File: src/rtl/fwd_pkg.sv
// Shared types and constants for the ALU operand forwarding control.
// Select codes must match the operand mux input ordering in the datapath.
package fwd_pkg;

  localparam int REG_ADDR_W = 5;
  localparam int SEL_W      = 3;

  localparam logic [SEL_W-1:0] SEL_REGFILE = 3'd0;
  localparam logic [SEL_W-1:0] SEL_EXMEM   = 3'd1;
  localparam logic [SEL_W-1:0] SEL_MEMWB   = 3'd2;

  typedef struct packed {
    logic [REG_ADDR_W-1:0] dst;
    logic                  rw;
    logic                  mr;
  } stage_t;

endpackage

File: src/rtl/fwd_sel_logic.sv
// Priority forwarding compare for one ALU operand.
// The younger EX/MEM producer wins over MEM/WB, and r0 is never forwarded.
module fwd_sel_logic
  import fwd_pkg::*;
(
  input  logic [REG_ADDR_W-1:0] src,
  input  logic                  uses,
  input  stage_t                ex_stage,
  input  stage_t                mem_stage,
  output logic [SEL_W-1:0]      sel
);

  logic ex_hit;
  logic mem_hit;

  always_comb begin
    ex_hit  = uses && ex_stage.rw  && (ex_stage.dst  != '0) && (ex_stage.dst  == src);
    mem_hit = uses && mem_stage.rw && (mem_stage.dst != '0) && (mem_stage.dst == src);
    // NOTE: every output gets a default first so no path leaves sel unassigned (no latch).
    sel = SEL_REGFILE;
    if (ex_hit) begin
      sel = SEL_EXMEM;
    end else if (mem_hit) begin
      sel = SEL_MEMWB;
    end
  end

endmodule

File: src/rtl/fwd_hazard_ctrl.sv
// Forwarding and load-use hazard control beside the ID/EX register: tracks
// writers through EX/MEM/WB, drives registered operand selects and the stall.
module fwd_hazard_ctrl #(
  parameter int REG_ADDR_W = 5,
  parameter int SEL_W      = 3,
  parameter int CNT_W      = 16
) (
  input  logic                  Clk,
  input  logic                  Rst,
  input  logic [REG_ADDR_W-1:0] IdRs,
  input  logic [REG_ADDR_W-1:0] IdRt,
  input  logic                  IdUsesRs,
  input  logic                  IdUsesRt,
  input  logic [REG_ADDR_W-1:0] IdDst,
  input  logic                  IdRegWrite,
  input  logic                  IdMemRead,
  output logic [SEL_W-1:0]      ExSelA,
  output logic [SEL_W-1:0]      ExSelB,
  output logic                  Stall,
  output logic [CNT_W-1:0]      StallCnt
);
  import fwd_pkg::stage_t;
  import fwd_pkg::SEL_REGFILE;

  stage_t           ex_q, ex_d;
  stage_t           mem_q, mem_d;
  // WB stage is kept for debug visibility only; the register file writes
  // before it reads, so no WB forwarding path is needed.
  stage_t           wb_q, wb_d;
  logic [SEL_W-1:0] sel_a_q, sel_a_d;
  logic [SEL_W-1:0] sel_b_q, sel_b_d;
  logic [SEL_W-1:0] raw_sel_a, raw_sel_b;
  logic [CNT_W-1:0] cnt_q, cnt_d;
  logic             stall;

  fwd_sel_logic u_sel_a (
    .src       (IdRs),
    .uses      (IdUsesRs),
    .ex_stage  (ex_q),
    .mem_stage (mem_q),
    .sel       (raw_sel_a)
  );

  fwd_sel_logic u_sel_b (
    .src       (IdRt),
    .uses      (IdUsesRt),
    .ex_stage  (ex_q),
    .mem_stage (mem_q),
    .sel       (raw_sel_b)
  );

  // A load in EX cannot forward its data yet, so a reader in ID must wait a cycle.
  always_comb begin
    stall = ex_q.mr && ex_q.rw && (ex_q.dst != '0) &&
            ((IdUsesRs && (ex_q.dst == IdRs)) || (IdUsesRt && (ex_q.dst == IdRt)));
  end

  always_comb begin
    mem_d   = ex_q;
    wb_d    = mem_q;
    ex_d    = '0;
    sel_a_d = SEL_REGFILE;
    sel_b_d = SEL_REGFILE;
    cnt_d   = cnt_q;
    if (!stall) begin
      ex_d.dst = IdDst;
      ex_d.rw  = IdRegWrite;
      ex_d.mr  = IdMemRead;
      sel_a_d  = raw_sel_a;
      sel_b_d  = raw_sel_b;
    end else if (cnt_q != '1) begin
      cnt_d = cnt_q + 1'b1;
    end
  end

  always_ff @(posedge Clk) begin
    // NOTE: sequential state uses non-blocking assignments so every flop samples pre-edge values.
    if (Rst) begin
      ex_q    <= '0;
      mem_q   <= '0;
      wb_q    <= '0;
      sel_a_q <= '0;
      sel_b_q <= '0;
      cnt_q   <= '0;
    end else begin
      ex_q    <= ex_d;
      mem_q   <= mem_d;
      wb_q    <= wb_d;
      sel_a_q <= sel_a_d;
      sel_b_q <= sel_b_d;
      cnt_q   <= cnt_d;
    end
  end

  assign ExSelA   = sel_a_q;
  assign ExSelB   = sel_b_q;
  assign Stall    = stall;
  assign StallCnt = cnt_q;

endmodule

File: config.mk
export PLATFORM = ihp-sg13g2
export DESIGN_NAME = fwd_hazard_ctrl
export DESIGN_NICKNAME = d
export VERILOG_FILES = /design/src/rtl/fwd_pkg.sv /design/src/rtl/fwd_sel_logic.sv /design/src/rtl/fwd_hazard_ctrl.sv
export SDC_FILE = /design/constraint.sdc
export NUM_CORES = 1
export LEC_CHECK = 0
export BUFFER_PORTS_ARGS = -buffer_cell sg13g2_buf_2
export CORE_UTILIZATION = 55
export CTS_BUF_LIST = sg13g2_buf_16
export DETAILED_ROUTE_END_ITERATION = 12
export GPL_ROUTABILITY_DRIVEN = 0
export GPL_TIMING_DRIVEN = 0
export PLACE_DENSITY = 0.88
export SLEW_MARGIN = 25
export SYNTH_ARGS = -nofsm -noshare
export SYNTH_HDL_FRONTEND = slang
export SYNTH_SLANG_ARGS = --single-unit
File: constraint.sdc
create_clock -name Clk -period 3.75 [get_ports Clk]
set_input_delay 0.375 -clock Clk [delete_from_list [all_inputs] [get_ports Clk]]
set_output_delay 0.375 -clock Clk [all_outputs]
set_load 0.01 [all_outputs]
=== Word level (Yosys, flattened, before mapping) ===
Index checks and enable logic that the tools add are counted.

* $add $sub $neg: 1
* Eq/ne operators: 5
* Muxes and demuxes: 4
* Reduce and logical (&&, ||, !) cells: 24

{| class="wikitable"
|+ Operators with widths
! operator !! number
|-
| $eq 5x5->1 || 4
|-
| $logic_and 1x1->1 || 17
|-
| $add 16x1->16 const B || 1
|-
| $ne 16x16->1 const B || 1
|-
| $reduce_bool 5->1 || 2
|-
| $reduce_or 3->1 || 2
|-
| $mux 2 || 2
|-
| $mux 1 || 2
|-
| $reduce_and 2->1 || 1
|-
| $reduce_or 2->1 || 1
|-
| $logic_or 1x1->1 || 1
|}

* Bits in registers: 33
* Input port bits: 21
* Output and inout port bits: 23

=== Depth between registers and ports, before layout ===
Gate-level depths: netlist of run 1.

* Depth after elaboration: 5
* Gate-level depth with buffers: 6

=== Hierarchy ===
A second synthesis of run 1 with hierarchy kept.

* Cell total of the unflattened synthesis: 231
* Area, all modules: 3761.2 um^2

{| class="wikitable"
|+ Modules (own cells, without submodules)
! module !! instances !! cells an instance !! area each (um^2)
|-
| fwd_hazard_ctrl || 1 || 181 || 3180.6
|-
| fwd_sel_logic || 2 || 25 || 290.3
|}

=== Worst setup path after synthesis of run 1 ===
OpenSTA, ideal clock, no wires.

* Kind: input -> output
* From: in IdRs[0]
* To: out Stall
* Arrival time: 1.027 ns
* Path slack: 2.348 ns
* Cell stages on the path: 5
* Path buffers: 1
* Cells stage by stage: xor2_1 > nor4_2 > a22oi_1 > buf_2 > nor2_1

* Longest elaborated chain between the ends: 4

{| class="wikitable"
|+ RTL lines
! element !! line !! source
|-
| from (decl) || fwd_hazard_ctrl.sv:10 || <nowiki>input logic [REG_ADDR_W-1:0] IdRs,</nowiki>
|-
| $eq 5x5->1 || fwd_hazard_ctrl.sv:55 || <nowiki>((IdUsesRs && (ex_q.dst == IdRs)) || (IdUsesRt && (ex_q.dst == IdRt)));</nowiki>
|-
| $logic_and 1x1->1 || fwd_hazard_ctrl.sv:55 ||
|-
| $logic_or 1x1->1 || fwd_hazard_ctrl.sv:55 ||
|-
| $logic_and 1x1->1 || fwd_hazard_ctrl.sv:54 || <nowiki>stall = ex_q.mr && ex_q.rw && (ex_q.dst != '0) &&</nowiki>
|-
| to (decl) || fwd_hazard_ctrl.sv:19 || <nowiki>output logic Stall,</nowiki>
|}

No other way between the ends.

=== Worst setup path after layout of run 1 ===
Same ends and word-level chain as after synthesis.

==> impl_metrics.tcl, run 1 <==
set metrics [dict create \
    status "completed" \
    ys_seq_area_share_pct 47.1 \
    power.share.switching_pct 15.7 \
    switchingPower_w 0.000159 \
    core-area_um2 5910 \
    fmax_mhz 552 \
    grt_first_pass_wirelength_mm 9.54 \
    slowest_delay_ps 200 \
    rsz0062_at_grt "false" \
    cp-startpoint "IdRs[0]" \
    synth_area_um2 3430 \
    die_w_um 114 \
    setup_tns_ps 0 \
    synthDistinctLibCells 32 \
    clock_path_buffers 2 \
    crit_fanout 8 \
    critical_path_buf_inv_count 4 \
    ir_worst_vdd_mv 1.79 \
    setup_viol 0 \
    cts_root_buffer "buf_16" \
    wl_per_cell_um 20.6 \
    drt_iter0_markers 65 \
    fin_cells 297 \
    wl_mm 6.12 \
    p_int_w 0.000857 \
    tapCellCount 0 \
    p_clk_share_pct 47.5 \
    reg2reg_slack_ps 2160 \
    fin_crit_sh_pct 48.3 \
    finalHoldViolCount 0 \
    cts.htree.levels 3 \
    drv_fanout 0 \
    dpl.cell_count 281 \
    finalClockSkew_ps 1.05 \
    drt_first_pass_iters 4 \
    postCtsHoldBufs 0 \
    worstPathRequired_ps 3380 \
    worstSetupPathType "in -> out" \
    grt_use_total_pct 6.89 \
    nFillCells 246 \
    min-delay-start "ex_q[1]" \
    vias 1546 \
    port_buffers 40 \
    grt_pass1_vias 1551 \
    worstMarginPinSlew_ps 303 \
    hpwl_mm 4.77 \
    cp_top_family "buffers and inverters" \
    cts.sinks 33 \
    critPathCaptureType "primary output" \
    cpMostUsedCell "buf_2" \
    cts_setup_buffers 0 \
    ys.flop_type "dfrbpq_1" \
    initial_core_util_pct 58.0 \
    worstPathArrival_ps 1440 \
    clkTransAtPathRegs_ps 20 \
    p_leak_nw 119 \
    drc 0 \
    ios 44 \
    cap_violations 0 \
    min_period_ps 1810 \
    comb_power_share_pct 4.4 \
    power_density_nw_per_um2 224 \
    power_w 0.00102 \
    antenna_found_initial 0 \
    avgSynthCellArea_um2 17.1 \
    tritoncts "done" \
    worstSkewPairLatency_ps 160 \
    area_delta_synth_final_pct 32.1 \
    post_cts_resized 0 \
    grt_max_degree 9 \
    yosys_warnings 1 \
    dieHeight_um 114 \
    numCtsBuffers 9 \
    finalCoreUtilization_pct 76.6 \
    slew_violations 0 \
    drive_above_1_share_pct 22.2 \
    min_path_type "reg -> reg" \
    worstSetupStartpointType "input port" \
    postRouteAntennaNets 0 \
    synth-seq-cells 33 \
    path_cells "buf_2 -> xor2_1 -> nor4_2 -> a22oi_1 -> buf_2 -> buf_1 -> nor2_1 -> buf_2" \
    diodes 0 \
    worstReg2RegStart "StallCnt[0]" \
    synthCells 201 \
    maxSlewHeadroom_pct 87.9 \
    cpMaxStageDelayCell "nor4_2" \
    pwr-share-seq_pct 48.0 \
    via_per_inst 5.21 \
    rows 20 \
    fin_nets 313 \
    grt_overflow 0 \
    fp.dieArea_um2 13000 \
]
## cell usage in the layout, fill, tap and decap left out, types with 3 or more instances in the layout
cell type / synthesis / final
xor2_1: 16 / 16
xnor2_1: 4 / 4
o21ai_1: 6 / 6
buf_2: 2 / 42
buf_1: 6 / 13
nor3_1: 3 / 3
or3_1: 4 / 4
nor4_1: 6 / 6
nor2_1: 28 / 28
mux2_1: 11 / 11
nand3_1: 7 / 7
dfrbpq_1: 33 / 33
nand2_1: 8 / 8
a21oi_1: 3 / 3
nand4_1: 4 / 4
tiehi: 1 / 33
nor4_2: 9 / 9
inv_1: 18 / 25
and2_1: 4 / 4
buf_16: 0 / 9
nor3_2: 3 / 3
nor2b_1: 12 / 12
## worst paths after layout
check,to,cells past startpoint
worst max-delay path,Stall,8
worst min-delay path,mem_q[1],2
worst max register to register,StallCnt[7],7
worst min register to register,mem_q[1],2
## metrics by stage
step | setup WS [ps] | instance area (µm²) | hold slack [ps]
after floorplan | 2350 | 3670 | 264
after detailed placement | 1930 | 4080 | 285
final | 1940 | 4530 | 288
after CTS | 1920 | 4530 | 292
after global placement | 2050 | 4030 | 274
after global routing | 1830 | 4530 | 312
## tightest hold or removal path, cell delays in order (launching register included)
cell	delay, ps
dfrbpq_1	170
inv_1	40
nor2_1	40
## cells by family (layout without fill, tap and decap cells)
family | Yosys count | count (layout) | synth area share [%]
AND/OR/NAND/NOR | 94 | 94 | 28.5
flip-flops | 33 | 33 | 47.1
buffers and inverters | 28 | 91 | 5.77
XOR/XNOR | 20 | 20 | 8.47
AO/OA/AOI/OAI | 13 | 13 | 3.91
multiplexers | 11 | 11 | 5.82
other | 2 | 35 | 0.423
## sequential cells by signal (all words and copies together), names as in the netlist
| signal | flops |
|---|---|
| StallCnt | 16 |
| ExSelA | 2 |
| ExSelB | 2 |
| ex_q | 7 |
| mem_q | 6 |
## power by group through the flow
stage,Combinational (W),Clock (W),Sequential (W)
after floorplan,0.0000289,0,0.000490
after global placement,0.0000410,0,0.000491
after detailed placement,0.0000440,0,0.000491
after CTS,0.0000443,0.000490,0.000488
after global routing,0.0000502,0.000504,0.000488
final,0.0000452,0.000483,0.000488
## synthesized netlist by cell type, types with 2 or more instances
library cell   n  area (µm²)
mux2_1        11         200
nor2_1        28         203
o21ai_1        6        54.4
nand3_1        7        63.5
or2_1          2        18.1
or4_1          2        29.0
nor3_2         3        49.0
inv_1         18        98.0
nor2b_1       12         109
xor2_1        16         232
nor4_2         9         196
or3_1          4        50.8
and2_1         4        36.3
nor4_1         6        65.3
buf_1          6        43.5
nor3_1         3        27.2
nand2_1        8        58.1
buf_2          2        18.1
nand4_1        4        43.5
xnor2_1        4        58.1
a21oi_1        3        27.2
dfrbpq_1      33        1620
## cell type report
type                    count  area, µm²  share of cell area, %
flip-flops and latches     33       1620                   35.7
multi-input cells         138       1600                   35.3
repair buffers             47        414                   9.13
clock buffers               9        408                   9.01
tie cells                  35        254                   5.61
plain buffers              10       99.8                   2.20
inverters                  18       98.0                   2.16
clock inverters             7       38.1                  0.841
## metal layers
metal	wire length [µm]	track usage (%)	vias to the layer above
Metal1	-	-	858
Metal2	3570	18.9	655
Metal3	2400	9.75	33
Metal4	150	0	0
Metal5	0	0	-
Power figures use the tool's default switching activity.
==> run 2: changes to the inputs <==
--- a/config.mk
+++ b/config.mk
@@ -6,12 +6,12 @@
 export NUM_CORES = 1
 export LEC_CHECK = 0
 export BUFFER_PORTS_ARGS = -buffer_cell sg13g2_buf_2
-export CORE_UTILIZATION = 55
+export CORE_UTILIZATION = 50
 export CTS_BUF_LIST = sg13g2_buf_16
 export DETAILED_ROUTE_END_ITERATION = 12
 export GPL_ROUTABILITY_DRIVEN = 0
 export GPL_TIMING_DRIVEN = 0
-export PLACE_DENSITY = 0.88
+export PLACE_DENSITY = 0.85
 export SLEW_MARGIN = 25
 export SYNTH_ARGS = -nofsm -noshare
 export SYNTH_HDL_FRONTEND = slang
==> constraint.sdc (replaced) <==
create_clock -name Clk -period 1.6 [get_ports Clk]
set_input_delay 0.16 -clock Clk [delete_from_list [all_inputs] [get_ports Clk]]
set_output_delay 0.16 -clock Clk [all_outputs]
set_load 0.01 [all_outputs]
==> run 2 against run 1 <==
Net effect:
- hold slack lost 140 ps
- register-to-register slack lost 2000 ps
- total power grew 130%
- critical path depth shrank 1
- clock power grew 130%
- die area grew 6.9%
- sequential share of layout area shrank 0.18 points
- worst setup slack lost 1800 ps
- combinational power grew 130%
- clock-buffer cell count is the same
- via count shrank 1.6%
- design area grew 0.52%
- largest cell class unchanged
- highest routed layer unchanged
==> impl_metrics.tcl, run 2 (synthesis gave the netlist of run 1 again) <==
set metrics [dict create \
    grt_max_degree 9 \
    worstSetupStartpointType "register" \
    diodes 0 \
    postRouteAntennaNets 0 \
    hpwl_mm 4.53 \
    grt_pass1_vias 1616 \
    fin_cells 300 \
    layout_commonest_cell "buf_2" \
    tapCellCount 0 \
    worstSetupPathType "reg -> out" \
    ios 44 \
    numCtsBuffers 9 \
    worstPathRequired_ps 1440 \
    worstPathArrival_ps 1330 \
    cts.htree.levels 3 \
    core-area_um2 6520 \
    via_per_inst 5.07 \
    slew_violations 0 \
    grt_overflow 0 \
    dieHeight_um 118 \
    wl_metal3_mm 2.44 \
    grt_first_pass_wirelength_mm 9.42 \
    wl_per_cell_um 19.6 \
    vias 1522 \
    worstSkewPairLatency_ps 160 \
    rows 21 \
    fin_crit_sh_pct 93.1 \
    cts.sinks 33 \
    postCtsHoldBufs 0 \
    finalHoldViolCount 0 \
    die_w_um 118 \
    antenna_found_initial 0 \
    ir_worst_vdd_mv 3.79 \
    critPathCaptureType "primary output" \
    wl_metal4_um 121 \
    setup_tns_ps 0 \
    timing.final.ws_setup_ps 111 \
    worstMarginPinSlew_ps 263 \
    regArea_um2 1620 \
    final_cell_mix "43 x buf_2, 33 x dfrbpq_1, 33 x tiehi, 28 x nor2_1, 25 x inv_1" \
    wl_mm 5.88 \
    maxSlewHeadroom_pct 89.5 \
    drc 0 \
    tritoncts "done" \
    cap_violations 0 \
    rsz0062_at_grt "false" \
    min_period_ps 1490 \
    power_density_nw_per_um2 523 \
    nFillCells 298 \
    initial_core_util_pct 52.6 \
    finalClockSkew_ps 1.87 \
    p_leak_nw 154 \
    grt_use_total_pct 6.26 \
    power_w 0.00238 \
    clock_path_buffers 2 \
    clkTransAtPathRegs_ps 20 \
    drt_iter0_markers 55 \
    place_ws_ps 36.2 \
    cts_root_buffer "buf_16" \
    multiInputGateArea_um2 1600 \
    crit_fanout 8 \
    port_buffers 40 \
    drv_fanout 0 \
    fp.dieArea_um2 13900 \
    fin_nets 316 \
    fmax_mhz 672 \
    drive_above_1_share_pct 22.3 \
    area_delta_synth_final_pct 32.8 \
    min_path_type "in -> reg" \
    drt_first_pass_iters 4 \
    worst_hold_slack_ps 145 \
    dpl.cell_count 281 \
    wl_metal2_mm 3.32 \
    setup_viol 0 \
    status "completed" \
    largest_register_ffs 16 \
]
-- run 2: cell count changes in the layout (fill, tap and decap cells not counted), sizes merged --
cell	delta
buf	+3
-- run 2: layer usage --
| metal | up-vias | GRT usage [%] | share of wire (%) |
|---|---|---|---|
| Metal5 | - | 0 | 0 |
| Metal4 | 0 | 0 | 2.1 |
| Metal3 | 26 | 9.46 | 42 |
| Metal2 | 636 | 16.5 | 56 |
| Metal1 | 860 | - | - |
-- run 2: what timing repair did --
action,4_1_cts,5_1_grt
endpoints found under the hold margin,0,0
setup buffers,0,3
gates resized for setup,0,1
endpoints found under the setup margin,0,12
-- run 2: worst paths after layout --
check,from,to,slack [ps],cells past startpoint
hold reg to reg,ex_q[1],mem_q[1],280,2
hold / removal,IdMemRead,ex_q[0],150,3
setup reg to reg,ex_q[6],StallCnt[7],150,7
setup / recovery,ex_q[3],Stall,110,7
-- run 2: per-stage QoR --
step,instance area (µm²),util [%]
after floorplan,3670,-
after global placement,4030,61.9
after detailed placement,4080,62.7
after CTS,4530,69.5
after global routing,4550,69.9
final,4550,69.9
-- run 2: area by class of cell --
cell class | count | share of cell area [%]
sequential | 33 | 35.5
multi-input combinational | 138 | 35.2
tie | 35 | 5.58
clock inverter | 7 | 0.837
timing repair buffer | 50 | 9.61
clock buffer | 9 | 8.97
buffer | 10 | 2.19
inverter | 18 | 2.15
-- run 2: worst max-delay path, stage by stage, from the launching register on --
cell	delay (ps)
dfrbpq_1	200
xor2_1	120
nor4_2	210
a22oi_1	180
buf_2	120
buf_1	160
nor2_1	90
buf_2	100
-- run 2: power by group --
part           switching, W  internal, W
registers        0.00000946      0.00113
logic             0.0000586    0.0000469
clock network      0.000304     0.000828
total              0.000372      0.00201
==> run 3: changes to the inputs <==
--- a/config.mk
+++ b/config.mk
@@ -6,12 +6,13 @@
 export NUM_CORES = 1
 export LEC_CHECK = 0
 export BUFFER_PORTS_ARGS = -buffer_cell sg13g2_buf_2
-export CORE_UTILIZATION = 50
-export CTS_BUF_LIST = sg13g2_buf_16
+export CORE_UTILIZATION = 51
+export CTS_BUF_LIST = sg13g2_buf_4 sg13g2_buf_8
 export DETAILED_ROUTE_END_ITERATION = 12
 export GPL_ROUTABILITY_DRIVEN = 0
 export GPL_TIMING_DRIVEN = 0
-export PLACE_DENSITY = 0.85
+export PLACE_DENSITY = 0.86
+export SETUP_SLACK_MARGIN = 0.4
 export SLEW_MARGIN = 25
 export SYNTH_ARGS = -nofsm -noshare
 export SYNTH_HDL_FRONTEND = slang
==> run 3 against run 2 <==
Net effect:
- clock skew up 10 ps
- sequential share of layout area down 0.95 points
- clock-buffer cell count unchanged
- die area down 1.4%
- register-to-register slack better by 30 ps
- first-iteration DRC count up 130%
- worst setup slack better by 65 ps
- final cell count up 8.7%
- critical endpoint is now StallCnt[11]
==> impl_metrics.tcl, run 3 (synthesis gave the netlist of run 1 again) <==
set metrics [dict create \
    grt_pass1_vias 1671 \
    worstSetupStartpointType "register" \
    comb_power_share_pct 7.9 \
    fmax_mhz 702 \
    grt_overflow 0 \
    grt_first_pass_wirelength_mm 10.4 \
    cts.sinks 33 \
    power_density_nw_per_um2 363 \
    numCtsBuffers 9 \
    die_w_um 117 \
    fin_cells 326 \
    rows 21 \
    rsz0062_at_grt "true" \
    fin_nets 342 \
    p_clk_share_pct 25.5 \
    fp.dieArea_um2 13700 \
    worstPathArrival_ps 1540 \
    timing.final.ws_setup_ps 176 \
    crit_fanout 8 \
    grt_max_degree 9 \
    place_ws_ps 27.8 \
    power.share.switching_pct 17.5 \
    ir_worst_vdd_mv 2.93 \
    finalClockSkew_ps 12.1 \
    dpl.cell_count 281 \
    status "completed" \
    wl_mm 7.79 \
    slew_violations 0 \
    via_per_inst 5.61 \
    initial_core_util_pct 52.9 \
    ios 44 \
    switchingPower_w 0.000300 \
    hpwl_mm 4.83 \
    postCtsHoldBufs 0 \
    largest_register_ffs 16 \
    core-area_um2 6480 \
    nFillCells 288 \
    final_cell_mix "46 x buf_2, 33 x tiehi, 31 x buf_1, 25 x inv_1, 24 x dfrbpq_1" \
    tapCellCount 0 \
    p_int_w 0.00142 \
    maxSlewHeadroom_pct 89.4 \
    drv_fanout 0 \
    setup_viol 0 \
    setup_tns_ps 0 \
    area_delta_synth_final_pct 37.8 \
    min_period_ps 1420 \
    min_path_type "in -> reg" \
    fin_area_um2 4720 \
    fin_crit_sh_pct 89.0 \
    p_leak_nw 140 \
    worstMarginPinSlew_ps 265 \
    power_w 0.00171 \
    worstPathRequired_ps 1720 \
    cts.htree.levels 3 \
    pwr-share-seq_pct 66.6 \
    tritoncts "done" \
    drt_first_pass_iters 4 \
    dieHeight_um 117 \
    vias 1829 \
    worstSkewPairLatency_ps 230 \
    diodes 0 \
    placed_cell_area_um2 4080 \
    postRouteAntennaNets 0 \
    antenna_found_initial 0 \
    drt_iter0_markers 126 \
    worstSetupPathType "reg -> reg" \
    cap_violations 0 \
    wl_per_cell_um 23.9 \
    clkTransAtPathRegs_ps 50 \
    finalHoldViolCount 0 \
    drive_above_1_share_pct 31.6 \
    clock_path_buffers 2 \
    cts_root_buffer "buf_4" \
    drc 0 \
    port_buffers 40 \
    layout_commonest_cell "buf_2" \
    critPathCaptureType "register" \
    grt_use_total_pct 6.89 \
]
run 3: changes by cell type in the layout (fill, tap and decap cells not counted), moves of 2 or more:
cell / delta
buf_1: +16
buf_16: -7
buf_2: +3
buf_4: +10
buf_8: +4
dfrbpq_1: -9
dfrbpq_2: +9
nor2_1: -10
nor2_2: +10
nor3_1: -2
nor3_2: +2
nor4_1: -3
nor4_2: +3
run 3: what timing repair did:
| item | CTS | global route |
|---|---|---|
| setup buffers | 13 | 16 |
| cloned | 0 | 0 |
| resized for setup | 32 | 16 |
| pin swaps | 16 | 22 |
| endpoints found under the setup margin | 25 | 28 |
| hold endpoints to repair | 0 | 0 |
run 3: power by group through the flow:
stage	clock (W)	sequential [W]	combinational (W)
6_report	0.000437	0.00114	0.000136
5_1_grt	0.000476	0.00114	0.000148
4_1_cts	0.000432	0.00114	0.000121
3_5_place_dp	0	0.00115	0.000103
3_3_place_gp	0	0.00115	0.0000962
2_1_floorplan	0	0.00115	0.0000678
run 3: area by class of cell:
cell class	count	area, µm²	share of cell area, %
inverters	18	98.0	2.07
repair buffers	76	780	16.5
clock inverters	7	38.1	0.806
plain buffers	10	99.8	2.11
flip-flops and latches	33	1630	34.6
clock buffers	9	131	2.76
multi-input cells	138	1690	35.8
tie cells	35	254	5.38
run 3: critical path, stage by stage, from the launching register on:
cell	delay (ps)
dfrbpq_2	210
xor2_1	130
nor4_2	170
a22oi_1	160
buf_2	120
buf_4	90
buf_16	80
nor4_2	150
mux2_1	200
run 3: final timing paths:
check | start | endpoint | slack [ps] | cells past startpoint
setup reg to reg | ex_q[5] | StallCnt[11] | 180 | 8
hold / removal | IdRegWrite | ex_q[1] | 80 | 3
setup / recovery | ex_q[5] | StallCnt[11] | 180 | 8
hold reg to reg | ex_q[1] | mem_q[1] | 300 | 2
run 3: layer usage:
layer | part of all wire, % | wire [µm] | track usage (%) | up-vias
Metal5 | 0 | 0 | 0 | -
Metal4 | 8.1 | 632 | 0.139 | 0
Metal3 | 36 | 2840 | 8.94 | 102
Metal2 | 55 | 4320 | 20.0 | 813
Metal1 | - | - | - | 914
run 3: metrics by stage:
stage               util, %  hold WS [ps]
global route           72.9          59.8
finish                 72.9          80.2
global placement       62.2           274
floorplan                 -           244
CTS                    69.9          78.0
detailed placement     63.0           285
